This design was run with modified .lib files in place of the original ASAP7 PDK's. Gate delays, capacitances and power were changed (see the excerpt below), so these are not the results of the original ASAP7. The PDK's .lef, .gds and wire RC files are unchanged.

## src/rtl/irda_sir_if.sv

```systemverilog
// UART-side / IR-side signal bundle for one IrDA SIR codec channel.
interface irda_sir_if;
  logic [15:0] div;
  logic        tx_nrz;
  logic        ir_tx;
  logic        tx_busy;
  logic        ir_rx;
  logic        rx_nrz;

  modport master (output div, tx_nrz, ir_rx, input ir_tx, tx_busy, rx_nrz);
  modport slave  (input div, tx_nrz, ir_rx, output ir_tx, tx_busy, rx_nrz);
endinterface

```

## src/rtl/irda_sir_codec.sv

```systemverilog
// IrDA SIR 3/16 modulator/demodulator for one UART channel.
// Optional IRDA_ECHO_SUPPRESS_EN blanks RX while (and 16 rx ticks after) TX is busy.
module irda_sir_codec #(
  parameter bit RX_ACTIVE_LOW = 1'b1,
  parameter int PULSE_TICKS   = 3,
  parameter int MIN_PULSE_CLK = 2
) (
  input  logic       clk,
  input  logic       reset,
  irda_sir_if.slave  bus
);
  localparam int FW = $clog2(MIN_PULSE_CLK + 1);
  localparam logic [FW-1:0] FMAX = FW'(MIN_PULSE_CLK);
  localparam logic [FW-1:0] FDET = FW'(MIN_PULSE_CLK - 1);
  localparam logic [4:0]    PW   = 5'(PULSE_TICKS);

  typedef enum logic {TX_IDLE, TX_ZERO} tx_state_t;

  // >= rather than == so a lowered divisor takes effect without a full wrap
  logic [15:0] div_m1;
  logic [15:0] tx_cnt, rx_cnt;
  logic        tx_tick, rx_tick;
  assign div_m1  = (bus.div == 16'd0) ? 16'd0 : bus.div - 16'd1;
  assign tx_tick = (tx_cnt >= div_m1);
  assign rx_tick = (rx_cnt >= div_m1);

  // ---------------- TX ----------------
  tx_state_t   tx_st;
  logic        tx_s1, tx_s, tx_d;
  logic [3:0]  phase, phase_nx;
  logic        ir_tx_q, busy_q;
  assign phase_nx = tx_tick ? phase + 4'd1 : phase;

  always_ff @(posedge clk) begin
    if (reset) begin
      tx_s1   <= 1'b1;
      tx_s    <= 1'b1;
      tx_d    <= 1'b1;
      tx_st   <= TX_IDLE;
      phase   <= 4'd0;
      tx_cnt  <= 16'd0;
      ir_tx_q <= 1'b0;
      busy_q  <= 1'b0;
    end else begin
      tx_s1 <= bus.tx_nrz;
      tx_s  <= tx_s1;
      tx_d  <= tx_s;
      case (tx_st)
        TX_IDLE: begin
          tx_cnt <= 16'd0;
          phase  <= 4'd0;
          if (tx_d && !tx_s) begin
            tx_st   <= TX_ZERO;
            ir_tx_q <= 1'b1;
            busy_q  <= 1'b1;
          end
        end
        TX_ZERO: begin
          if (tx_s) begin
            // line back high: drop the pulse even if it is cut short
            tx_st   <= TX_IDLE;
            ir_tx_q <= 1'b0;
            busy_q  <= 1'b0;
            tx_cnt  <= 16'd0;
            phase   <= 4'd0;
          end else begin
            tx_cnt  <= tx_tick ? 16'd0 : tx_cnt + 16'd1;
            phase   <= phase_nx;
            ir_tx_q <= ({1'b0, phase_nx} < PW);
          end
        end
        default: tx_st <= TX_IDLE;
      endcase
    end
  end

  // ---------------- RX ----------------
  logic          ir_s1, ir_s, act, blk, detect;
  logic [FW-1:0] fcnt;
  logic [3:0]    win;
  logic          rx_q;
  assign act    = ir_s ^ RX_ACTIVE_LOW;
  assign detect = act && !blk && (fcnt == FDET);

`ifdef IRDA_ECHO_SUPPRESS_EN
  logic [4:0] esc;
  always_ff @(posedge clk) begin
    if (reset)                   esc <= 5'd0;
    else if (busy_q)             esc <= 5'd16;
    else if (esc != 5'd0 && rx_tick) esc <= esc - 5'd1;
  end
  assign blk = busy_q || (esc != 5'd0);
`else
  assign blk = 1'b0;
`endif

  always_ff @(posedge clk) begin
    if (reset) begin
      ir_s1  <= RX_ACTIVE_LOW;
      ir_s   <= RX_ACTIVE_LOW;
      fcnt   <= '0;
      rx_cnt <= 16'd0;
      win    <= 4'd0;
      rx_q   <= 1'b1;
    end else begin
      ir_s1 <= bus.ir_rx;
      ir_s  <= ir_s1;
      if (!act || blk)     fcnt <= '0;
      else if (fcnt != FMAX) fcnt <= fcnt + 1'b1;
      rx_cnt <= (detect || rx_tick) ? 16'd0 : rx_cnt + 16'd1;
      // a fresh detect restarts the 16-tick low window and beats expiry
      if (detect) begin
        rx_q <= 1'b0;
        win  <= 4'd0;
      end else if (!rx_q && rx_tick) begin
        if (win == 4'd15) rx_q <= 1'b1;
        else              win  <= win + 4'd1;
      end
    end
  end

  assign bus.ir_tx   = ir_tx_q;
  assign bus.tx_busy = busy_q;
  assign bus.rx_nrz  = rx_q;
endmodule

```

## src/flat_wrapper.sv

```systemverilog
// flat-port wrapper written by rule: the top's interface ports become plain ports
module irda_sir_codec_flat 
#(
  parameter bit RX_ACTIVE_LOW = 1'b1,
  parameter int PULSE_TICKS   = 3,
  parameter int MIN_PULSE_CLK = 2
)
  (clk, reset, bus_div, bus_tx_nrz, bus_ir_rx, bus_ir_tx, bus_tx_busy, bus_rx_nrz);
  irda_sir_if bus_i ();
  input  logic clk;
  input  logic reset;
  input wire logic [$bits(bus_i.div)-1:0] bus_div;
  input wire logic [$bits(bus_i.tx_nrz)-1:0] bus_tx_nrz;
  input wire logic [$bits(bus_i.ir_rx)-1:0] bus_ir_rx;
  output wire logic [$bits(bus_i.ir_tx)-1:0] bus_ir_tx;
  output wire logic [$bits(bus_i.tx_busy)-1:0] bus_tx_busy;
  output wire logic [$bits(bus_i.rx_nrz)-1:0] bus_rx_nrz;
  assign bus_i.div = bus_div;
  assign bus_i.tx_nrz = bus_tx_nrz;
  assign bus_i.ir_rx = bus_ir_rx;
  assign bus_ir_tx = bus_i.ir_tx;
  assign bus_tx_busy = bus_i.tx_busy;
  assign bus_rx_nrz = bus_i.rx_nrz;
  irda_sir_codec #(.RX_ACTIVE_LOW(RX_ACTIVE_LOW), .PULSE_TICKS(PULSE_TICKS), .MIN_PULSE_CLK(MIN_PULSE_CLK)) u_core (.clk(clk), .reset(reset), .bus(bus_i));
endmodule
```

## config.mk

```make
export PLATFORM = asap7
export DESIGN_NAME = irda_sir_codec_flat
export DESIGN_NICKNAME = d
export VERILOG_FILES = /design/src/rtl/irda_sir_if.sv /design/src/rtl/irda_sir_codec.sv /design/src/flat_wrapper.sv
export SDC_FILE = /design/constraint.sdc
export NUM_CORES = 1
export LEC_CHECK = 0
export BC_NLDM_LIB_FILES = /design/modified/asap7sc7p5t_AO_RVT_FF_nldm_211120.lib /design/modified/asap7sc7p5t_INVBUF_RVT_FF_nldm_220122.lib /design/modified/asap7sc7p5t_OA_RVT_FF_nldm_211120.lib /design/modified/asap7sc7p5t_SIMPLE_RVT_FF_nldm_211120.lib /design/modified/asap7sc7p5t_SEQ_RVT_FF_nldm_220123.lib
export BUFFER_PORTS_ARGS = -buffer_cell BUFx3_ASAP7_75t_R
export CAP_MARGIN = 20
export CORE_MARGIN = 1
export CORE_UTILIZATION = 49
export CORNER = BC
export CTS_CLUSTER_SIZE = 12
export DETAILED_ROUTE_END_ITERATION = 10
export GPL_ROUTABILITY_DRIVEN = 0
export PLACE_DENSITY = 0.69
export SLEW_MARGIN = 20
export SYNTH_ARGS = -nofsm -noshare
export SYNTH_HDL_FRONTEND = slang
export SYNTH_SLANG_ARGS = --single-unit
```

## constraint.sdc

```tcl
# times in ps, capacitances in fF
create_clock -name clk -period 480 [get_ports clk]
set_clock_uncertainty 10 [all_clocks]
set_input_delay 24 -clock clk [delete_from_list [all_inputs] [get_ports clk]]
set_output_delay 24 -clock clk [all_outputs]
set_load 0.5 [all_outputs]
```

## asap7_excerpts/config.mk

```make
# Excerpt of asap7/config.mk
# The design's config.mk overrides what is set with ?=.
export DONT_USE_CELLS          = *x1p*_ASAP7* *xp*_ASAP7*
export DONT_USE_CELLS          += SDF* ICG*
export PLACE_DENSITY ?= 0.60
export MIN_ROUTING_LAYER       ?= M2
export MIN_CLK_ROUTING_LAYER   ?= M4
export MAX_ROUTING_LAYER       ?= M7
```

## asap7_excerpts/tech.lef

```lef
# Excerpt of asap7/lef/asap7_tech_1x_201209.lef
LAYER M2
  TYPE ROUTING ;
  DIRECTION HORIZONTAL ;
  WIDTH 0.018 ;
  PITCH 0.045 0.036 ;
END M2
LAYER M3
  TYPE ROUTING ;
  DIRECTION VERTICAL ;
  PITCH 0.036 ;
  WIDTH 0.018 ;
END M3
LAYER M4
  TYPE ROUTING ;
  DIRECTION HORIZONTAL ;
  PITCH 0.048 ;
  WIDTH 0.024 ;
END M4
LAYER M5
  TYPE ROUTING ;
  DIRECTION VERTICAL ;
  PITCH 0.048 ;
  WIDTH 0.024 ;
END M5
LAYER M6
  TYPE ROUTING ;
  DIRECTION HORIZONTAL ;
  PITCH 0.064 ;
  WIDTH 0.032 ;
END M6
LAYER M7
  TYPE ROUTING ;
  DIRECTION VERTICAL ;
  PITCH 0.064 ;
  WIDTH 0.032 ;
  TYPE ROUTING ;
  DIRECTION VERTICAL ;
END M7
# Excerpt of asap7/lef/asap7sc7p5t_28_R_1x_220121a.lef
SITE asap7sc7p5t
  CLASS CORE ;
  SIZE 0.054 BY 0.270 ;
END asap7sc7p5t
```

## asap7_excerpts/setRC.tcl

```tcl
# Excerpt of asap7/setRC.tcl
# kohm/um and fF/um, for estimates until the routed wires are extracted.
set_layer_rc -layer M2 -resistance 4.62311E-02 -capacitance 1.84542E-01
set_layer_rc -layer M3 -resistance 3.63251E-02 -capacitance 1.53955E-01
set_layer_rc -layer M4 -resistance 2.03083E-02 -capacitance 1.89434E-01
set_layer_rc -layer M5 -resistance 1.93005E-02 -capacitance 1.71593E-01
set_layer_rc -layer M6 -resistance 1.18619E-02 -capacitance 1.76146E-01
set_layer_rc -layer M7 -resistance 1.25311E-02 -capacitance 1.47030E-01
set_wire_rc -signal -resistance 3.23151E-02 -capacitance 1.73323E-01
set_wire_rc -clock -resistance 5.13971E-02 -capacitance 1.44549E-01
```

## asap7_excerpts/modified/cells.lib

```liberty
/* Modified .lib (not the original ASAP7 values) */
/* Excerpt of the modified library that the flow read. It holds, for a selection of cell families,
   the type with the most instances after synthesis of run 1. It also covers part of the worst setup
   path after synthesis of run 1. Some of that path's arcs have their delay table, with only the
   index points near the path's slews and loads. Of an arc's conditions, only those that set its
   delay on the path are kept. Further tables are examples, with their first few index points only.
   Units and nominal conditions, the same in each file, are given once. Everything else is left out.
   */
/* /design/modified/asap7sc7p5t_AO_RVT_FF_nldm_211120.lib (modified) */
library (asap7sc7p5t_AO_RVT_FF_nldm_211120) {
  delay_model : table_lookup;
  capacitive_load_unit (1,ff);
  leakage_power_unit : "1pW";
  time_unit : "1ps";
  voltage_unit : "1V";
  nom_voltage : 0.77;
  lu_table_template (delay_template_7x7_x1) {
    variable_1 : input_net_transition;
    variable_2 : total_output_net_capacitance;
  }
  cell (AO21x1_ASAP7_75t_R) {
    area : 0.08748;
    leakage_power () {
      value : 123.023;
    }
    pin (Y) {
      direction : output;
      function : "(A1 * A2) + (B)";
    }
    pin (A1) {
      direction : input;
      capacitance : 0.465006;
    }
    pin (A2) {
      direction : input;
      capacitance : 0.47563;
    }
    pin (B) {
      direction : input;
      capacitance : 0.475847;
    }
  }
  cell (AO222x2_ASAP7_75t_R) {
    area : 0.17496;
    pin (Y) {
      direction : output;
      function : "(A1 * A2) + (B1 * B2) + (C1 * C2)";
      timing () {
        related_pin : "B2";
        timing_sense : positive_unate;
        timing_type : combinational;
        when : "(A1 * !A2 * B1 * !C1 * !C2)";
        cell_rise (delay_template_7x7_x1) {
          index_1 ("5, 10, 20, 40");
          index_2 ("1.44, 2.88, 5.76");
          values ( \
            "29.6655, 34.0227, 41.2777", \
            "31.1877, 35.5304, 42.8018", \
            "34.2571, 38.5988, 45.869", \
            "39.2437, 43.6347, 50.9809" \
          );
        }
      }
    }
    pin (A1) {
      direction : input;
      capacitance : 0.459007;
    }
    pin (A2) {
      direction : input;
      capacitance : 0.433406;
    }
    pin (B1) {
      direction : input;
      capacitance : 0.45613;
    }
    pin (B2) {
      direction : input;
      capacitance : 0.421321;
    }
    pin (C1) {
      direction : input;
      capacitance : 0.489272;
    }
    pin (C2) {
      direction : input;
      capacitance : 0.457015;
    }
  }
}
/* /design/modified/asap7sc7p5t_INVBUF_RVT_FF_nldm_220122.lib (modified) */
library (asap7sc7p5t_INVBUF_RVT_FF_nldm_211120) {
  lu_table_template (delay_template_7x7_x1) {
    variable_1 : input_net_transition;
    variable_2 : total_output_net_capacitance;
  }
  cell (BUFx2_ASAP7_75t_R) {
    area : 0.0729;
    leakage_power () {
      value : 125.249;
    }
    pin (Y) {
      direction : output;
      function : "A";
      timing () {
        related_pin : "A";
        timing_sense : positive_unate;
        timing_type : combinational;
        cell_fall (delay_template_7x7_x1) {
          index_1 ("10, 20, 40");
          index_2 ("2.88, 5.76, 11.52");
          values ( \
            "19.8319, 24.186, 32.1669", \
            "23.4363, 27.7935, 35.7259", \
            "29.0528, 33.5586, 41.5952" \
          );
        }
      }
    }
    pin (A) {
      direction : input;
      capacitance : 0.628976;
    }
  }
  cell (INVx1_ASAP7_75t_R) {
    area : 0.04374;
    leakage_power () {
      value : 62.2969;
    }
    pin (Y) {
      direction : output;
      function : "!A";
      timing () {
        related_pin : "A";
        timing_sense : negative_unate;
        timing_type : combinational;
        cell_rise (delay_template_7x7_x1) {
          index_1 ("5, 10, 20");
          index_2 ("0.72, 1.44");
          values ( \
            "8.13393, 11.2268", \
            "10.4487, 13.8604", \
            "13.7244, 18.2563" \
          );
        }
      }
    }
    pin (A) {
      direction : input;
      capacitance : 0.690553;
    }
  }
}
/* /design/modified/asap7sc7p5t_OA_RVT_FF_nldm_211120.lib (modified) */
library (asap7sc7p5t_OA_RVT_FF_nldm_211120) {
  lu_table_template (delay_template_7x7_x1) {
    variable_1 : input_net_transition;
    variable_2 : total_output_net_capacitance;
  }
  cell (OA211x2_ASAP7_75t_R) {
    area : 0.11664;
    pin (Y) {
      direction : output;
      function : "(A1 * B * C) + (A2 * B * C)";
      timing () {
        related_pin : "A1";
        timing_sense : positive_unate;
        timing_type : combinational;
        cell_rise (delay_template_7x7_x1) {
          index_1 ("10, 20");
          index_2 ("1.44, 2.88, 5.76");
          values ( \
            "32.4148, 36.7653, 44.233", \
            "36.6789, 41.135, 48.5747" \
          );
        }
      }
    }
    pin (A1) {
      direction : input;
      capacitance : 0.508696;
    }
    pin (A2) {
      direction : input;
      capacitance : 0.536194;
    }
    pin (B) {
      direction : input;
      capacitance : 0.410796;
    }
    pin (C) {
      direction : input;
      capacitance : 0.420425;
    }
  }
  cell (OA21x2_ASAP7_75t_R) {
    area : 0.10206;
    leakage_power () {
      value : 207.188;
    }
    pin (Y) {
      direction : output;
      function : "(A1 * B) + (A2 * B)";
    }
    pin (A1) {
      direction : input;
      capacitance : 0.581256;
    }
    pin (A2) {
      direction : input;
      capacitance : 0.609581;
    }
    pin (B) {
      direction : input;
      capacitance : 0.598142;
    }
  }
}
/* /design/modified/asap7sc7p5t_SIMPLE_RVT_FF_nldm_211120.lib (modified) */
library (asap7sc7p5t_SIMPLE_RVT_FF_nldm_250407) {
  lu_table_template (delay_template_7x7) {
    variable_1 : input_net_transition;
    variable_2 : total_output_net_capacitance;
  }
  power_lut_template (power_template_7x7) {
    variable_1 : input_transition_time;
    variable_2 : total_output_net_capacitance;
  }
  cell (AND3x1_ASAP7_75t_R) {
    area : 0.08748;
    cell_leakage_power : 120.582;
    leakage_power () {
      value : 120.582;
    }
    pin (Y) {
      direction : output;
      function : "(A * B * C)";
      internal_power () {
        related_pin : "C";
        rise_power (power_template_7x7) {
          index_1 ("5, 10");
          index_2 ("0.72, 1.44, 2.88");
          values ( \
            "0.452656, 0.464949, 0.479783", \
            "0.439309, 0.451469, 0.466349" \
          );
        }
      }
    }
    pin (A) {
      direction : input;
      capacitance : 0.476925;
    }
    pin (B) {
      direction : input;
      capacitance : 0.447086;
    }
    pin (C) {
      direction : input;
      capacitance : 0.471154;
    }
  }
  cell (AND4x2_ASAP7_75t_R) {
    area : 0.11664;
    pin (Y) {
      direction : output;
      function : "(A * B * C * D)";
      timing () {
        related_pin : "D";
        timing_sense : positive_unate;
        timing_type : combinational;
        cell_rise (delay_template_7x7) {
          index_1 ("5, 10");
          index_2 ("1.44, 2.88, 5.76");
          values ( \
            "29.9719, 33.7028, 39.7759", \
            "30.6836, 34.4147, 40.4855" \
          );
        }
      }
    }
    pin (A) {
      direction : input;
      capacitance : 0.479499;
    }
    pin (B) {
      direction : input;
      capacitance : 0.447959;
    }
    pin (C) {
      direction : input;
      capacitance : 0.446298;
    }
    pin (D) {
      direction : input;
      capacitance : 0.459242;
    }
  }
  cell (MAJx2_ASAP7_75t_R) {
    area : 0.13122;
    cell_leakage_power : 280.652;
    leakage_power () {
      value : 280.652;
    }
    pin (Y) {
      direction : output;
      function : "(A * B) + (A * C) + (B * C)";
      timing () {
        related_pin : "A";
        timing_sense : positive_unate;
        timing_type : combinational;
        cell_rise (delay_template_7x7) {
          index_1 ("5, 10, 20");
          index_2 ("1.44, 2.88, 5.76");
          values ( \
            "16.2434, 18.7565, 23.0556", \
            "17.6552, 20.1644, 24.453", \
            "20.4478, 22.9495, 27.2282" \
          );
        }
      }
    }
    pin (A) {
      direction : input;
      capacitance : 0.541273;
    }
    pin (B) {
      direction : input;
      capacitance : 1.02557;
    }
    pin (C) {
      direction : input;
      capacitance : 0.883189;
    }
  }
  cell (NAND2x1_ASAP7_75t_R) {
    area : 0.08748;
    cell_leakage_power : 115.376;
    leakage_power () {
      value : 115.376;
    }
    pin (Y) {
      direction : output;
      function : "(!A) + (!B)";
      timing () {
        related_pin : "A";
        timing_sense : negative_unate;
        timing_type : combinational;
        cell_rise (delay_template_7x7) {
          index_1 ("5, 10, 20");
          index_2 ("0.72, 1.44");
          values ( \
            "12.1753, 15.3188", \
            "14.7485, 17.9109", \
            "19.3021, 23.0647" \
          );
        }
      }
      internal_power () {
        related_pin : "B";
        rise_power (power_template_7x7) {
          index_1 ("5, 10, 20");
          index_2 ("0.72, 1.44");
          values ( \
            "0.261582, 0.285994", \
            "0.238578, 0.259758", \
            "0.230446, 0.243116" \
          );
        }
      }
    }
    pin (A) {
      direction : input;
      capacitance : 0.981872;
    }
    pin (B) {
      direction : input;
      capacitance : 0.9833;
    }
  }
  cell (NOR2x1_ASAP7_75t_R) {
    area : 0.08748;
    cell_leakage_power : 72.9379;
    leakage_power () {
      value : 72.9379;
    }
    pin (Y) {
      direction : output;
      function : "(!A * !B)";
      timing () {
        related_pin : "A";
        timing_sense : negative_unate;
        timing_type : combinational;
        cell_rise (delay_template_7x7) {
          index_1 ("5, 10");
          index_2 ("0.72, 1.44, 2.88");
          values ( \
            "5.83477, 7.45926, 10.6366", \
            "6.88282, 8.55916, 11.7524" \
          );
        }
      }
    }
    pin (A) {
      direction : input;
      capacitance : 1.06765;
    }
    pin (B) {
      direction : input;
      capacitance : 1.08211;
    }
  }
  cell (OR2x2_ASAP7_75t_R) {
    area : 0.08748;
    cell_leakage_power : 306.513;
    leakage_power () {
      value : 306.513;
    }
    pin (Y) {
      direction : output;
      function : "(A) + (B)";
    }
    pin (A) {
      direction : input;
      capacitance : 0.442072;
    }
    pin (B) {
      direction : input;
      capacitance : 0.440472;
    }
  }
  cell (OR4x1_ASAP7_75t_R) {
    area : 0.10206;
    pin (Y) {
      direction : output;
      function : "(A) + (B) + (C) + (D)";
      timing () {
        related_pin : "D";
        timing_sense : positive_unate;
        timing_type : combinational;
        cell_fall (delay_template_7x7) {
          index_1 ("5, 10");
          index_2 ("1.44, 2.88");
          values ( \
            "23.8183, 27.7722", \
            "24.4843, 28.434" \
          );
        }
      }
    }
    pin (A) {
      direction : input;
      capacitance : 0.505836;
    }
    pin (B) {
      direction : input;
      capacitance : 0.472507;
    }
    pin (C) {
      direction : input;
      capacitance : 0.471497;
    }
    pin (D) {
      direction : input;
      capacitance : 0.485441;
    }
  }
  cell (XNOR2x2_ASAP7_75t_R) {
    area : 0.16038;
    cell_leakage_power : 447.659;
    leakage_power () {
      value : 447.659;
    }
    pin (Y) {
      direction : output;
      function : "(A * B) + (!A * !B)";
    }
    pin (A) {
      direction : input;
      capacitance : 1.08224;
    }
    pin (B) {
      direction : input;
      capacitance : 1.01434;
    }
  }
  cell (XOR2x2_ASAP7_75t_R) {
    area : 0.16038;
    pin (Y) {
      direction : output;
      function : "(A * !B) + (!A * B)";
      timing () {
        related_pin : "B";
        timing_sense : non_unate;
        timing_type : combinational;
        cell_rise (delay_template_7x7) {
          index_1 ("5, 10, 20, 40");
          index_2 ("1.44, 2.88");
          values ( \
            "29.2202, 32.4406", \
            "31.2323, 34.4619", \
            "34.8733, 38.1001", \
            "40.3208, 43.5331" \
          );
        }
      }
    }
    pin (A) {
      direction : input;
      capacitance : 0.995826;
    }
    pin (B) {
      direction : input;
      capacitance : 1.08174;
    }
  }
}
/* /design/modified/asap7sc7p5t_SEQ_RVT_FF_nldm_220123.lib (modified) */
library (asap7sc7p5t_SEQ_RVT_FF_nldm_220123) {
  lu_table_template (delay_template_7x7) {
    variable_1 : input_net_transition;
    variable_2 : total_output_net_capacitance;
  }
  power_lut_template (passive_power_template_7x1) {
    variable_1 : input_transition_time;
  }
  cell (DFFHQNx1_ASAP7_75t_R) {
    area : 0.2916;
    leakage_power () {
      value : 213.991;
    }
    pin (QN) {
      direction : output;
      function : "IQN";
      timing () {
        related_pin : "CLK";
        timing_sense : non_unate;
        timing_type : rising_edge;
        cell_rise (delay_template_7x7) {
          index_1 ("5, 10");
          index_2 ("0.72, 1.44");
          values ( \
            "30.3794, 33.3776", \
            "31.795, 34.7574" \
          );
        }
      }
    }
    pin (CLK) {
      direction : input;
      capacitance : 0.553331;
      internal_power () {
        when : "(!D * !QN)";
        fall_power (passive_power_template_7x1) {
          index_1 ("5, 10");
          values ( \
            "0.802932, 0.796451" \
          );
        }
      }
    }
    pin (D) {
      direction : input;
      capacitance : 0.658631;
    }
    ff (IQN,IQNN) {
      clocked_on : "CLK";
      next_state : "!D";
    }
  }
}
```

(results with the modified .lib)
# The excerpt's cells in the synthesized netlist of run 1
# synth_cell_usage
cell_type,n,area_um2
DFFHQNx1,51,14.872
AND3x1,37,3.237
NAND2x1,36,3.149
INVx1,27,1.181
OR2x2,22,1.925
AO21x1,16,1.400
NOR2x1,16,1.400
OA21x2,15,1.531
XNOR2x2,13,2.085
OR4x1,11,1.123
XOR2x2,9,1.443
MAJx2,7,0.919
OA211x2,7,0.816
BUFx2,6,0.437
AO222x2,2,0.350
AND4x2,1,0.117
types not in the excerpt (24),95,12.014
total,371,47.997

# Slew, load and delay along the worst setup path after synthesis of run 1
# Ideal clock, no wire load.
# synth_path_start
path_type,input to register
port_arrival_ps,24.0
# synth_arcs
cell_type,pins,edges,in_slew_ps,fanout,output_load_fF,arc_delay_ps,out_arrival_ps
OR4x1,D to Y,fall to fall,0.0,1,1.45,23.2,47.2
BUFx6f,A to Y,fall to fall,11.6,5,6.54,18.2,65.4
OA31x2,A2 to Y,fall to fall,10.4,1,0.48,25.6,91.0
AO21x1,B to Y,fall to fall,11.2,1,0.63,25.2,116.3
BUFx2,A to Y,fall to fall,10.8,5,4.77,23.0,139.2
XOR2x2,B to Y,fall to rise,17.2,1,0.41,31.5,170.8
AND5x1,E to Y,rise to rise,7.6,1,0.86,34.3,205.0
AO31x2,A3 to Y,rise to rise,15.0,1,0.42,24.2,229.2
AO222x2,B2 to Y,rise to rise,11.8,1,1.45,31.8,261.0
BUFx6f,A to Y,rise to rise,15.9,6,4.41,17.4,278.4
AND4x2,D to Y,rise to rise,9.2,2,1.49,30.7,309.1
AO21x1,A2 to Y,rise to rise,14.2,1,0.50,22.0,331.1
OA211x2,A1 to Y,rise to rise,10.8,1,0.66,30.4,361.5
# synth_capture
arrival_time_ps,361.5
required_ps,456.9
slack_ps,95.4

(results with the modified .lib)
==> flow_results.org, run 1 <==
** Yosys
- Yosys synthesis warning count :: 1
- Each instance of the synthesized netlist takes up on average 0.1294 um^2.
- Syn Std Cell Area :: 48.00 um^2
- The share of the Yosys chip area taken by registers is 30.98%.
- Synthesis inferred 51 register bits.
- When the netlist entered floorplanning its net count stood at 391.
- The number of different library cells used by synthesis comes to 40.
- For this run, the leading register cell type out of synthesis is DFFHQNx1_ASAP7_75t_R.
- Of all flip-flops after synthesis, the portion carrying an async set or reset was 0%.
- After technology mapping, the gate count stands at 371.

** Setup path
- Length in cells of the worst reg-to-reg path :: 9
- Type of origin of the critical path :: input port
- STA classifies the critical path endpoint as a flip-flop.
- The worst setup path is of the in -> reg kind.
- Worst path required time :: 510 ps
- Largest fanout on the critical path :: 19
- For the worst setup path, the data arrival time is 398 ps.

** GRT
- Across every metal layer, demand over resource in global routing totals 6.734%.
- Entering global routing, the biggest net connects 20 pins.
- Global-route congestion overflow total :: 0
- The number of global-route vias before repair was 3017.
- The first global-routing pass estimated 1282 um of wire.

** Timing
- Final clock period utilization by the worst path :: 76.68%
- Headroom to the max-slew limit came out at 78.23%.
- For the pin with the worst max-slew slack, the measured transition is 69.67 ps.
- Setup violations remaining at the end of the flow were counted as 0.
- The number of hold violations in the final report is 0.
- Final worst path period need :: 368.1 ps
- Adding up every negative setup slack in the final design gives 0 ps.
- Unrepaired setup endpoints after global routing :: false
- Max-slew violation total from the final report :: 0
- Based on the critical path, the design can be clocked at up to 2717 MHz.

** Routing
- Pre-Repair DR Iteration Count :: 3
- The final route contains 3121 vias.
- The count of nets left with antenna violations once routing finished came out at 0.
- Dividing the detail-routed wire length by the instance count gives 1.550 um.
- After detailed routing, the number of vias per cell comes to 6.626.
- The detailed router finished its first iteration with 122 violations.
- For this run, design rule violations remaining after detail routing come to 0.
- After detailed routing, the total wire length is 730 um.

** Floorplanning
- Area of the die :: 141.5 um^2
- The core region is 95.53 um^2.
- The die is 11.90 um tall.
- Starting density of the core :: 50.24%
- Io pins :: 23
- The die is 11.90 um wide.
- Row Count :: 36

** Placement
- Input and output buffers added on the ports amount to 22.
- The wire-length estimate of the detail-placed layout is 568.5 um.

** Flow run
- Across the run, the number of max-cap violations was 0.

** CTS
- TritonCTS created 5 clock buffers.
- Clock latency on the worst-skew pair :: 52 ps
- The H-tree generated during clock tree synthesis spans 2 levels.
- Count of clock tree sinks :: 51
- Setup bufs post-CTS :: 0
- Clock-pin slew was measured on the worst setup and hold paths at 44 ps.
- Post-CTS repair changed the size of 0 cells.
- The cell sitting at the root of the clock tree is a BUFx2_ASAP7_75t_R.
- Max Root-Sink Buffers :: 2
- TritonCTS built the clock tree.
- The number of hold buffers added after CTS was 8.

** Pwr
- In this run the power density over the cells is 6451 nW/um^2.
- Highest ir drop seen on vdd :: 0.001987 V
- Summed over all cells, the static leakage comes to 62.40 nW.

** Final layout
- Relative to the synthesized area, the layout overhead comes to 8.567%.
- Fin nets :: 418
- Count of inserted antenna diode cells :: 0
- Cells with a size suffix above 1 make up 37.84% of the layout.
- In the layout the commonest cells are DFFHQNx1_ASAP7_75t_R, AND3x1_ASAP7_75t_R, NAND2x1_ASAP7_75t_R.
- Final core utilization :: 54.55%
- The library cell used most frequently in the layout, excluding fill and tap cells, is DFFHQNx1_ASAP7_75t_R.

** Hold path
- The path class of the tightest hold or removal check is in -> reg.
- Count of cells along the worst hold path :: 5

** Outcome
- Status :: complete, no violations
[area by class of cell]
| type | instances | area [um^2] |
|---|---|---|
| Timing Repair Buffer | 33 | 2.756 |
| Inverter | 27 | 1.181 |
| Sequential cell | 51 | 14.87 |
| Multi-Input combinational cell | 280 | 30.43 |
| Tap cell | 72 | 2.100 |
| Clock buffer | 6 | 0.5978 |
| Clock inverter | 2 | 0.1750 |
| Fill cell | 507 | 43.42 |
[flip-flops by register name, indices dropped and copies added, names as in the netlist, 2 cells and up]
name	count
u_core.rx_cnt	16
u_core.fcnt	2
u_core.phase	4
u_core.tx_cnt	16
u_core.win	4
[final timing paths]
| path | from | endpoint | slack [ps] |
|---|---|---|---|
| worst max-delay path | bus_div[0] | u_core.bus.ir_tx | 112 |
| worst min-delay path | bus_ir_rx | u_core.ir_s1 | 13 |
| worst max register to register | u_core.tx_cnt[0] | u_core.bus.ir_tx | 125 |
| worst min register to register | u_core.tx_s1 | u_core.tx_s | 25 |
[through the flow]
stage,cells,power (mW),area (um^2),setup slack [ps],hold WS (ps)
finish,471,0.3362,52.11,112.0,13.41
global route,471,0.3441,52.11,104.2,11.06
CTS,470,0.3377,52.04,114.4,1.041
detailed placement,454,0.2376,50.68,61.31,22.26
global placement,454,0.2373,50.68,64.29,21.83
floorplan,371,0.2271,48.00,95.40,17.28
[cells in the mapped netlist (3+ instances only)]
cell type	n	area, um^2
NOR3x1_ASAP7_75t_R	6	0.9623
AO31x2_ASAP7_75t_R	3	0.6998
OAI21x1_ASAP7_75t_R	10	1.166
NOR2x1_ASAP7_75t_R	16	1.400
BUFx6f_ASAP7_75t_R	5	0.7290
BUFx2_ASAP7_75t_R	6	0.4374
AO21x1_ASAP7_75t_R	16	1.400
XNOR2x2_ASAP7_75t_R	13	2.085
OA31x2_ASAP7_75t_R	6	1.312
NAND2x1_ASAP7_75t_R	36	3.149
XOR2x2_ASAP7_75t_R	9	1.443
AND2x2_ASAP7_75t_R	16	1.400
OA21x2_ASAP7_75t_R	15	1.531
OAI22x1_ASAP7_75t_R	3	0.4374
OR4x1_ASAP7_75t_R	11	1.123
OR3x1_ASAP7_75t_R	18	1.575
OR2x2_ASAP7_75t_R	22	1.925
DFFHQNx1_ASAP7_75t_R	51	14.87
OA211x2_ASAP7_75t_R	7	0.8165
AOI21x1_ASAP7_75t_R	6	0.6998
AND3x1_ASAP7_75t_R	37	3.237
INVx1_ASAP7_75t_R	27	1.181
AND4x1_ASAP7_75t_R	4	0.4082
MAJx2_ASAP7_75t_R	7	0.9185
[worst max-delay path: stages]
cell	delay, ps
BUFx3_ASAP7_75t_R	18
OR4x1_ASAP7_75t_R	37
OR4x1_ASAP7_75t_R	51
OA211x2_ASAP7_75t_R	65
OR4x1_ASAP7_75t_R	21
AOI21x1_ASAP7_75t_R	15
AO211x2_ASAP7_75t_R	35
AO222x2_ASAP7_75t_R	42
AND4x2_ASAP7_75t_R	34
AO21x1_ASAP7_75t_R	22
OA211x2_ASAP7_75t_R	31
[report_power, final]
group          switching (mW)  internal, mW  leakage [nW]  total [mW]
Combinational          0.0181        0.0348          49.9      0.0530
Clock                  0.0579        0.0449         0.891       0.103
Sequential            0.00214         0.178          11.6       0.180
Total                  0.0781         0.258          62.4       0.336
[layer usage]
layer	routed length (um)	share of wire, %	global-route usage (%)
M6	0	0	0
M2	309	42	15.18
M4	33	4.5	1.995
M7	0	0	0
M5	14	1.9	1.138
M3	372	51	14.27
[cell families after synthesis]
kind of cell	count (synthesis)	synth area share, %
xor gates and xnor gates	23	7.716
DFF	51	30.98
and+or+nand+nor	173	33.29
AOI/OAI and AO/OA	77	20.47
buffers and inverters	40	5.620
adders and majority gates	7	1.914
No activity file was read; power rests on OpenSTA's default activity.
==> inputs of run 2 (changes only) <==
==> constraint.sdc (replaced) <==
# times in ps, capacitances in fF
create_clock -name clk -period 360 [get_ports clk]
set_clock_uncertainty 10 [all_clocks]
set_input_delay 18 -clock clk [delete_from_list [all_inputs] [get_ports clk]]
set_output_delay 18 -clock clk [all_outputs]
set_load 0.5 [all_outputs]
(results with the modified .lib)
==> run 2 against run 1 <==
Effect of this change: non-clock buffer count grew 37; core utilization grew 3.5 points; clock power grew 24%; setup slack lost 97 ps; die area is the same; critical path depth shrank 2; via count grew 5.3%; largest power group unchanged; highest routed layer unchanged.
==> flow_results.org, run 2 (synthesis results as in run 1) <==
** Placement
- The post-placement worst setup slack was -20.30 ps (was 61.31 ps).
- The sum of net half-perimeters after detailed placement came to 605.2 um (was 568.5 um).
- The post-place instance area was 53.83 um^2 (was 50.68 um^2).
- The count of buffers from port buffering came to 22 (unchanged).

** Setup path
- The worst setup path startpoint was u_core.rx_cnt[1] (was bus_div[0]).
- Top Family by Delay on Critical Path :: compound AO/OA/AOI/OAI gates (unchanged)
- Largest fanout on the critical path :: 8 (was 19)
- Worst setup EP type :: flip-flop (unchanged)
- The category of the critical setup timing path is reg -> reg (was in -> reg).
- Cell-by-cell trace of the critical path :: OA21x2 -> OA221x2 -> MAJx2 -> OA211x2 -> OA21x2 -> OA22x2 -> OAI21x1 -> AND3x1 -> OA211x2 (was BUFx3 -> OR4x1 -> OR4x1 -> OA211x2 -> OR4x1 -> AOI21x1 -> AO211x2 -> AO222x2 -> AND4x2 -> AO21x1 -> OA211x2)
- The critical path launch point type was a flip-flop (was input port).
- Beginning of the worst register-to-register path :: u_core.rx_cnt[1] (was u_core.tx_cnt[0])
- The critical path's largest stage delay is 50 ps (was 65 ps).
- Highest-delay cell along the critical path :: DFFHQNx1_ASAP7_75t_R (was OA211x2_ASAP7_75t_R)
- Worst path required time :: 393 ps (was 510 ps)
- The data arrival time of the critical path came to 379 ps (was 398 ps).
- WP buf/inv :: 0 (was 1)

** Final layout
- The area used by multi-input combinational logic came to 30.43 um^2 (unchanged).
- The final-layout fill cell count came to 514 (was 507).
- The fraction of layout instances using a drive strength above 1 was 43.12% (was 37.84%).
- Highest-count cells in the layout ignoring fill and taps :: BUFx3_ASAP7_75t_R, DFFHQNx1_ASAP7_75t_R, AND3x1_ASAP7_75t_R (was DFFHQNx1_ASAP7_75t_R, AND3x1_ASAP7_75t_R, NAND2x1_ASAP7_75t_R)
- Regs by FF count :: u_core.rx_cnt: 16 flops, u_core.tx_cnt: 16 flops (unchanged)
- Count of inserted antenna diode cells :: 0 (unchanged)
- Area growth, synth to finish :: 15.58% (was 8.567%)
- Area used by sequential logic in the layout :: 14.87 um^2 (unchanged)
- The final-stage net count was 455 (was 418).
- Final cell area excluding filler cells :: 55.48 um^2 (was 52.11 um^2)
- The most frequent standard cell in the layout excluding fill and tap cells is BUFx3_ASAP7_75t_R (was DFFHQNx1_ASAP7_75t_R).

** Routing
- WL/cell :: 1.490 um (was 1.550 um)
- The number of nets with antenna violations after routing was 0 (unchanged).
- DRC violations left :: 0 (unchanged)
- The count of TritonRoute iterations in the first routing pass came to 2 (was 3).
- Per-cell via count in the routed design :: 6.470 (was 6.626)
- Total length of routed wires :: 757 um (was 730 um)
- Iter 0 DRT Violations :: 114 (was 122)
- The via count of the routed design came to 3287 (was 3121).

** Floorplanning
- Area of the die :: 141.5 um^2 (unchanged)
- The width of the die is 11.90 um (unchanged).
- Chip height :: 11.90 um (unchanged)
- The number of standard-cell rows in the floorplan came to 36 (unchanged).
- Area of the core region :: 95.53 um^2 (unchanged)
- The number of ports placed on the die boundary was 23 (unchanged).
- The effective utilization at floorplan was 50.24% (unchanged).

** GRT
- Global router's overall resource usage :: 7.061% (was 6.734%)
- Largest net degree at the start of global routing :: 19 (was 20)
- Vias in the first global route :: 3210 (was 3017)
- The wire length of the first global-routing pass is 1342 um (was 1282 um).
- The final global-route overflow total is 0 (unchanged).

** Pwr
- The portion of total power attributed to the clock network is 28.3% (was 30.6%).
- The net switching share of the total power came to 25.19% (was 23.23%).
- Cell Pwr Density :: 8131 nW/um^2 (was 6451 nW/um^2)
- Sequential cell fraction of total power :: 53.4% (was 53.7%)
- The worst ir drop on vdd is 0.003233 V (was 0.001987 V).
- Total leakage power :: 67.06 nW (was 62.40 nW)
- The switching power was 113.6 uW (was 78.09 uW).
- Comb power frac :: 18.3% (was 15.8%)
- The internal power of the cells was 337.4 uW (was 258.0 uW).

** Timing
- Final number of hold-violating endpoints :: 0 (unchanged)
- Final clock period utilization by the worst path :: 95.98%
- Pin slew with the least headroom to its limit :: 66.54 ps (was 69.67 ps)
- Counting I/O delays and the setup requirement, the final critical path takes 345.5 ps.
- The relative max-transition margin is 79.21% (was 78.23%).
- Post-route worst setup slack :: 14.45 ps (was 112.0 ps)
- Final setup violation count :: 0 (unchanged)
- Timing would allow up to 2894 MHz.
- Unrepaired setup endpoints after global routing: false (unchanged).
- Max-slew violation total from the final report :: 0 (unchanged)

** CTS
- Resized cells post-CTS :: 0 (unchanged)
- Clock latency on the worst-skew pair :: 54 ps (was 52 ps)
- The number of clock sinks is 51 (unchanged).
- The maximum clock path buffer count came to 2 (unchanged).
- The maximum level of the CTS H-tree is 2 (unchanged).
- The CTS tree was built (unchanged).
- Cell at the root of the clock tree :: BUFx2_ASAP7_75t_R (unchanged)
- Cts bufs inserted :: 5 (unchanged)
- Clock transition at the registers of the reported paths :: 48 ps (was 44 ps)

** Flow run
- The count of maximum capacitance violations is 0 (unchanged).

** Hold path
- The beginning of the worst hold path was bus_ir_rx (unchanged).
- Class of the worst hold path :: in -> reg (unchanged)

** Outcome
- Status :: complete, no violations (unchanged)
-- run 2: metrics by stage --
step	utilization (%)	power [mW]	TNS [ps]	instances	hold WS, ps
6_report	58.07	0.4511	0	508	4.925
5_1_grt	58.07	0.4638	0	508	1.690
4_1_cts	58.07	0.4529	0	508	4.061
3_5_place_dp	56.35	0.3285	-280.0	490	22.21
3_3_place_gp	56.35	0.3280	-217.2	490	22.33
2_1_floorplan	-	0.3029	-33.25	371	11.28
-- run 2: power by group through the flow --
stage | clock network [mW] | registers, mW | logic [mW]
detailed placement | 0 | 0.249 | 0.0795
floorplan | 0 | 0.249 | 0.0542
global placement | 0 | 0.249 | 0.0790
finish | 0.128 | 0.241 | 0.0825
global route | 0.136 | 0.242 | 0.0854
CTS | 0.129 | 0.241 | 0.0827
-- run 2: layout make-up --
class,count,share of cell area (%)
multi-input cells,280,54.85
flip-flops and latches,51,26.81
repair buffers,70,10.78
well taps,72,3.784
inverters,27,2.129
clock inverters,3,0.9987
clock buffers,5,0.6570
-- run 2: what timing repair did --
action	in CTS	in global routing
endpoints found under the hold margin	15	0
hold buffers	10	0
setup buffers	0	0
-- run 2: final timing paths --
check | endpoint | slack, ps | cells after the start
worst max-delay path | u_core.win[1] | 14 | 9
worst min-delay path | u_core.ir_s1 | 5 | 5
worst max register to register | u_core.win[1] | 14 | 9
worst min register to register | u_core.tx_s | 25 | 1
-- run 2: tightest hold or removal path, cell delays in order --
cell and delay (ps):
BUFx2_ASAP7_75t_R 12, BUFx3_ASAP7_75t_R 13, BUFx2_ASAP7_75t_R 13, OR2x2_ASAP7_75t_R 12, BUFx2_ASAP7_75t_R 14
-- run 2: layer usage --
layer  GRT usage, %  wire length, um  vias to the layer above
M7                0                0                        -
M6                0                0                        0
M5            1.108               13                        0
M4            1.995               35                       13
M3            15.43              391                       95
M2            15.55              316                     1757
M1                -                -                     1422
==> inputs of run 3 (changes only) <==
--- a/config.mk
+++ b/config.mk
@@ -8,13 +8,15 @@
 export BC_NLDM_LIB_FILES = /design/modified/asap7sc7p5t_AO_RVT_FF_nldm_211120.lib /design/modified/asap7sc7p5t_INVBUF_RVT_FF_nldm_220122.lib /design/modified/asap7sc7p5t_OA_RVT_FF_nldm_211120.lib /design/modified/asap7sc7p5t_SIMPLE_RVT_FF_nldm_211120.lib /design/modified/asap7sc7p5t_SEQ_RVT_FF_nldm_220123.lib
 export BUFFER_PORTS_ARGS = -buffer_cell BUFx3_ASAP7_75t_R
 export CAP_MARGIN = 20
+export CELL_PAD_IN_SITES_DETAIL_PLACEMENT = 1
+export CELL_PAD_IN_SITES_GLOBAL_PLACEMENT = 1
 export CORE_MARGIN = 1
 export CORE_UTILIZATION = 49
 export CORNER = BC
 export CTS_CLUSTER_SIZE = 12
 export DETAILED_ROUTE_END_ITERATION = 10
 export GPL_ROUTABILITY_DRIVEN = 0
-export PLACE_DENSITY = 0.69
+export PLACE_DENSITY_LB_ADDON = 0.1
 export SLEW_MARGIN = 20
 export SYNTH_ARGS = -nofsm -noshare
 export SYNTH_HDL_FRONTEND = slang
(results with the modified .lib)
==> run 3 against run 2 <==
Effect of this change: sequential cell count is the same; global-route usage grew 1.0 points; fmax grew 0.71%; largest cell class unchanged; first-iteration DRC count shrank 36%; sequential power is essentially flat; sequential share of layout area shrank 0.091 points; highest routed layer unchanged; critical path depth is the same; combinational power is essentially flat; total power grew 1.7%.
==> flow_results.org, run 3 (synthesis results as in run 1) <==
** Final layout
- The finished layout cell area came to 55.67 um^2 (was 55.48 um^2).
- Ratio of cells with drive above 1 in the final layout :: 43.51% (was 43.12%)
- Area growth, synth to finish :: 15.98% (was 15.58%)
- The number of diodes added for antenna fixing came to 0 (unchanged).
- The final-layout fill cell count came to 720 (was 514).
- The total area of sequential cells is 14.87 um^2 (unchanged).
- Highest-count cells in the layout ignoring fill and taps: BUFx3_ASAP7_75t_R, DFFHQNx1_ASAP7_75t_R, AND3x1_ASAP7_75t_R (unchanged).
- The count of placed standard cells in the final layout, fillers left out was 511 (was 508).
- The most frequent standard cell in the layout excluding fill and tap cells is BUFx3_ASAP7_75t_R (unchanged).
- Area of the multi-input gates :: 30.43 um^2 (unchanged)
- Fin nets :: 459 (was 455)
- Regs by FF count :: u_core.rx_cnt: 16 flops, u_core.tx_cnt: 16 flops (unchanged)

** Pwr
- The sequential power share is 52.4% (was 53.4%).
- The power density over the cells came to 8242 nW/um^2 (was 8131 nW/um^2).
- Highest ir drop seen on vdd :: 0.002680 V (was 0.003233 V)
- Psw :: 102.5 uW (was 113.6 uW)
- The leakage power figure came to 68.16 nW (was 67.06 nW).
- Cell internal pwr :: 356.2 uW (was 337.4 uW)
- Clock power frac :: 29.7% (was 28.3%)
- The net switching share of the total power came to 22.34% (was 25.19%).
- Comb power frac :: 17.9% (was 18.3%)

** Floorplanning
- Io pins :: 23 (unchanged)
- The area of the placeable core came to 95.53 um^2 (unchanged).
- The width of the die came to 11.90 um (unchanged).
- The effective utilization at floorplan came to 50.24% (unchanged).
- Row Count :: 36 (unchanged)
- Area of the die :: 141.5 um^2 (unchanged)
- Chip height :: 11.90 um (unchanged)

** GRT
- Vias in the first global route :: 3492 (was 3210)
- Global router's overall resource usage :: 8.101% (was 7.061%)
- Global-route congestion overflow total :: 0 (unchanged)
- Wire length of the first global-routing pass :: 1513 um (was 1342 um)
- Largest net degree at the start of global routing :: 17 (was 19)

** Routing
- Pre-Repair DR Iteration Count :: 3 (was 2)
- Number of antenna-violating nets in the routed design :: 0 (unchanged)
- Per-cell via count in the routed design :: 6.581 (was 6.470)
- M4 wire len :: 37 um (was 35 um)
- Total length of routed wires :: 857 um (was 757 um)
- The count of unresolved DRC violations after routing is 0 (unchanged).
- The final routed wire length divided by cell count was 1.677 um (was 1.490 um).
- The via count of the routed design came to 3363 (was 3287).
- The number of violations reported at the end of detailed-routing iteration 0 came to 73 (was 114).
- The wire length on M3 is 459 um (was 391 um).
- M2 layer wirelength in the final routing :: 345 um (was 316 um)

** Outcome
- Status: complete, no violations (unchanged).

** Timing
- Post-route worst setup slack :: 16.88 ps (was 14.45 ps)
- Final worst path period need :: 343.1 ps (was 345.5 ps)
- Final setup violation count :: 0 (unchanged)
- Max-slew violation total from the final report :: 0 (unchanged)
- The relative max-transition margin came to 79.35% (was 79.21%).
- Final clock period utilization by the worst path :: 95.31% (was 95.98%)
- Unrepaired setup endpoints after global routing: false (unchanged).
- The sum of negative setup slack is 0 ps (unchanged).
- Final Hold Slack :: 9.639 ps (was 4.925 ps)
- Pin slew with the least headroom to its limit :: 66.08 ps (was 66.54 ps)
- Final number of hold-violating endpoints :: 0 (unchanged)
- Top achievable clock speed :: 2914 MHz (was 2894 MHz)

** CTS
- The maximum clock path buffer count is 2 (unchanged).
- Cell at the root of the clock tree :: BUFx2_ASAP7_75t_R (unchanged)
- The clock slew seen by the registers of the worst setup and hold paths was 41 ps (was 48 ps).
- The number of clock sinks came to 51 (unchanged).
- H-Tree Depth :: 2 (unchanged)
- Resized cells post-CTS :: 0 (unchanged)
- Clock tree from TritonCTS :: built (unchanged)
- The worst-skew pair later-pin latency is 51 ps (was 54 ps).
- Cts bufs inserted :: 5 (unchanged)

** Setup path
- The required time reported for the critical path endpoint came to 392 ps (was 393 ps).
- Worst setup EP type :: flip-flop (unchanged)
- The data arrival time of the critical path is 375 ps (was 379 ps).
- The worst reg2reg path endpoint is u_core.win[3] (was u_core.win[1]).
- Type of origin of the critical path :: flip-flop (unchanged)
- The category of the critical setup timing path was reg -> reg (unchanged).
- Beginning of the worst register-to-register path :: u_core.rx_cnt[1] (unchanged)
- Largest fanout on the critical path :: 8 (unchanged)
- Register-to-register setup slack :: 17 ps (was 14 ps)
- Length in cells of the worst reg-to-reg path :: 9 (unchanged)

** Placement
- The cell count after placement came to 494 (was 490).
- Minimum setup slack after placement :: -18.91 ps (was -20.30 ps)
- The post-place instance area came to 54.18 um^2 (was 53.83 um^2).
- Number of buffers inserted by port buffering :: 22 (unchanged)
- The sum of net half-perimeters after detailed placement was 705 um (was 605.2 um).

** Flow run
- The count of maximum capacitance violations was 0 (unchanged).

** Hold path
- Critical hold path startpoint :: bus_tx_nrz (was bus_ir_rx)
- The worst hold path class is in -> reg (unchanged).
- Endpoint, Worst Hold :: u_core.tx_s1 (was u_core.ir_s1)
- Count of cells along the worst hold path :: 5 (unchanged)
-- run 3: changes by cell type in the layout (fill, tap and decap cells not counted), sizes merged --
cell | previous run | this run
CKINVDC | 1 | 0
INV | 29 | 28
BUF | 75 | 80
-- run 3: power by group through the flow --
| stage | combinational [mW] | sequential [mW] | clock [mW] |
|---|---|---|---|
| 3_3_place_gp | 0.0787 | 0.249 | 0 |
| 3_5_place_dp | 0.0793 | 0.249 | 0 |
| 6_report | 0.0822 | 0.240 | 0.136 |
| 4_1_cts | 0.0826 | 0.240 | 0.139 |
| 2_1_floorplan | 0.0542 | 0.249 | 0 |
| 5_1_grt | 0.0854 | 0.241 | 0.143 |
-- run 3: worst max-delay path, stage by stage, from the launching register on --
cell and delay, ps:
DFFHQNx1_ASAP7_75t_R 50, OA21x2_ASAP7_75t_R 30, OA221x2_ASAP7_75t_R 36, MAJx2_ASAP7_75t_R 20, OA211x2_ASAP7_75t_R 33, OA21x2_ASAP7_75t_R 28, OA22x2_ASAP7_75t_R 31, OAI21x1_ASAP7_75t_R 38
AND4x1_ASAP7_75t_R 32, OA21x2_ASAP7_75t_R 25
-- run 3: worst max-delay path by stage --
| stage | from | to | slack, ps | depth (start not counted) |
|---|---|---|---|---|
| final | u_core.rx_cnt[1] | u_core.win[3] | 17 | 9 |
| after CTS | u_core.rx_cnt[1] | u_core.win[3] | 17 | 9 |
| after global routing | u_core.rx_cnt[1] | u_core.win[2] | 9 | 9 |
| after global placement | bus_div[7] | u_core.bus.ir_tx | -15 | 12 |
| after floorplan | bus_div[1] | u_core.bus.ir_tx | -12 | 13 |
| after detailed placement | bus_div[6] | u_core.bus.ir_tx | -19 | 12 |
-- run 3: metal layers --
metal | vias to the layer above | part of all wire, % | GRT usage (%)
M4 | 14 | 4.3 | 2.198
M1 | 1429 | - | -
M5 | 0 | 1.6 | 1.438
M3 | 79 | 54 | 18.10
M6 | 0 | 0 | 0
M2 | 1841 | 40 | 17.28
M7 | - | 0 | 0
-- run 3: stage by stage --
stage               total power, mW  utilization [%]
CTS                          0.4616            58.27
global placement             0.3276            56.72
floorplan                    0.3029                -
global route                 0.4696            58.27
detailed placement           0.3283            56.72
finish                       0.4588            58.27
-- run 3: final cells by class --
type | instances | share of cell area (%)
Multi-Input combinational cell | 280 | 54.66
Inverter | 27 | 2.122
Timing Repair Buffer | 74 | 11.37
Clock buffer | 6 | 1.231
Clock inverter | 1 | 0.1310
Tap cell | 72 | 3.772
Sequential cell | 51 | 26.72
-- run 3: timing repair --
action	4_1_cts	5_1_grt
setup endpoints to repair	0	0
hold buffers	10	0
setup buffers	0	0
hold endpoints to repair	12	0
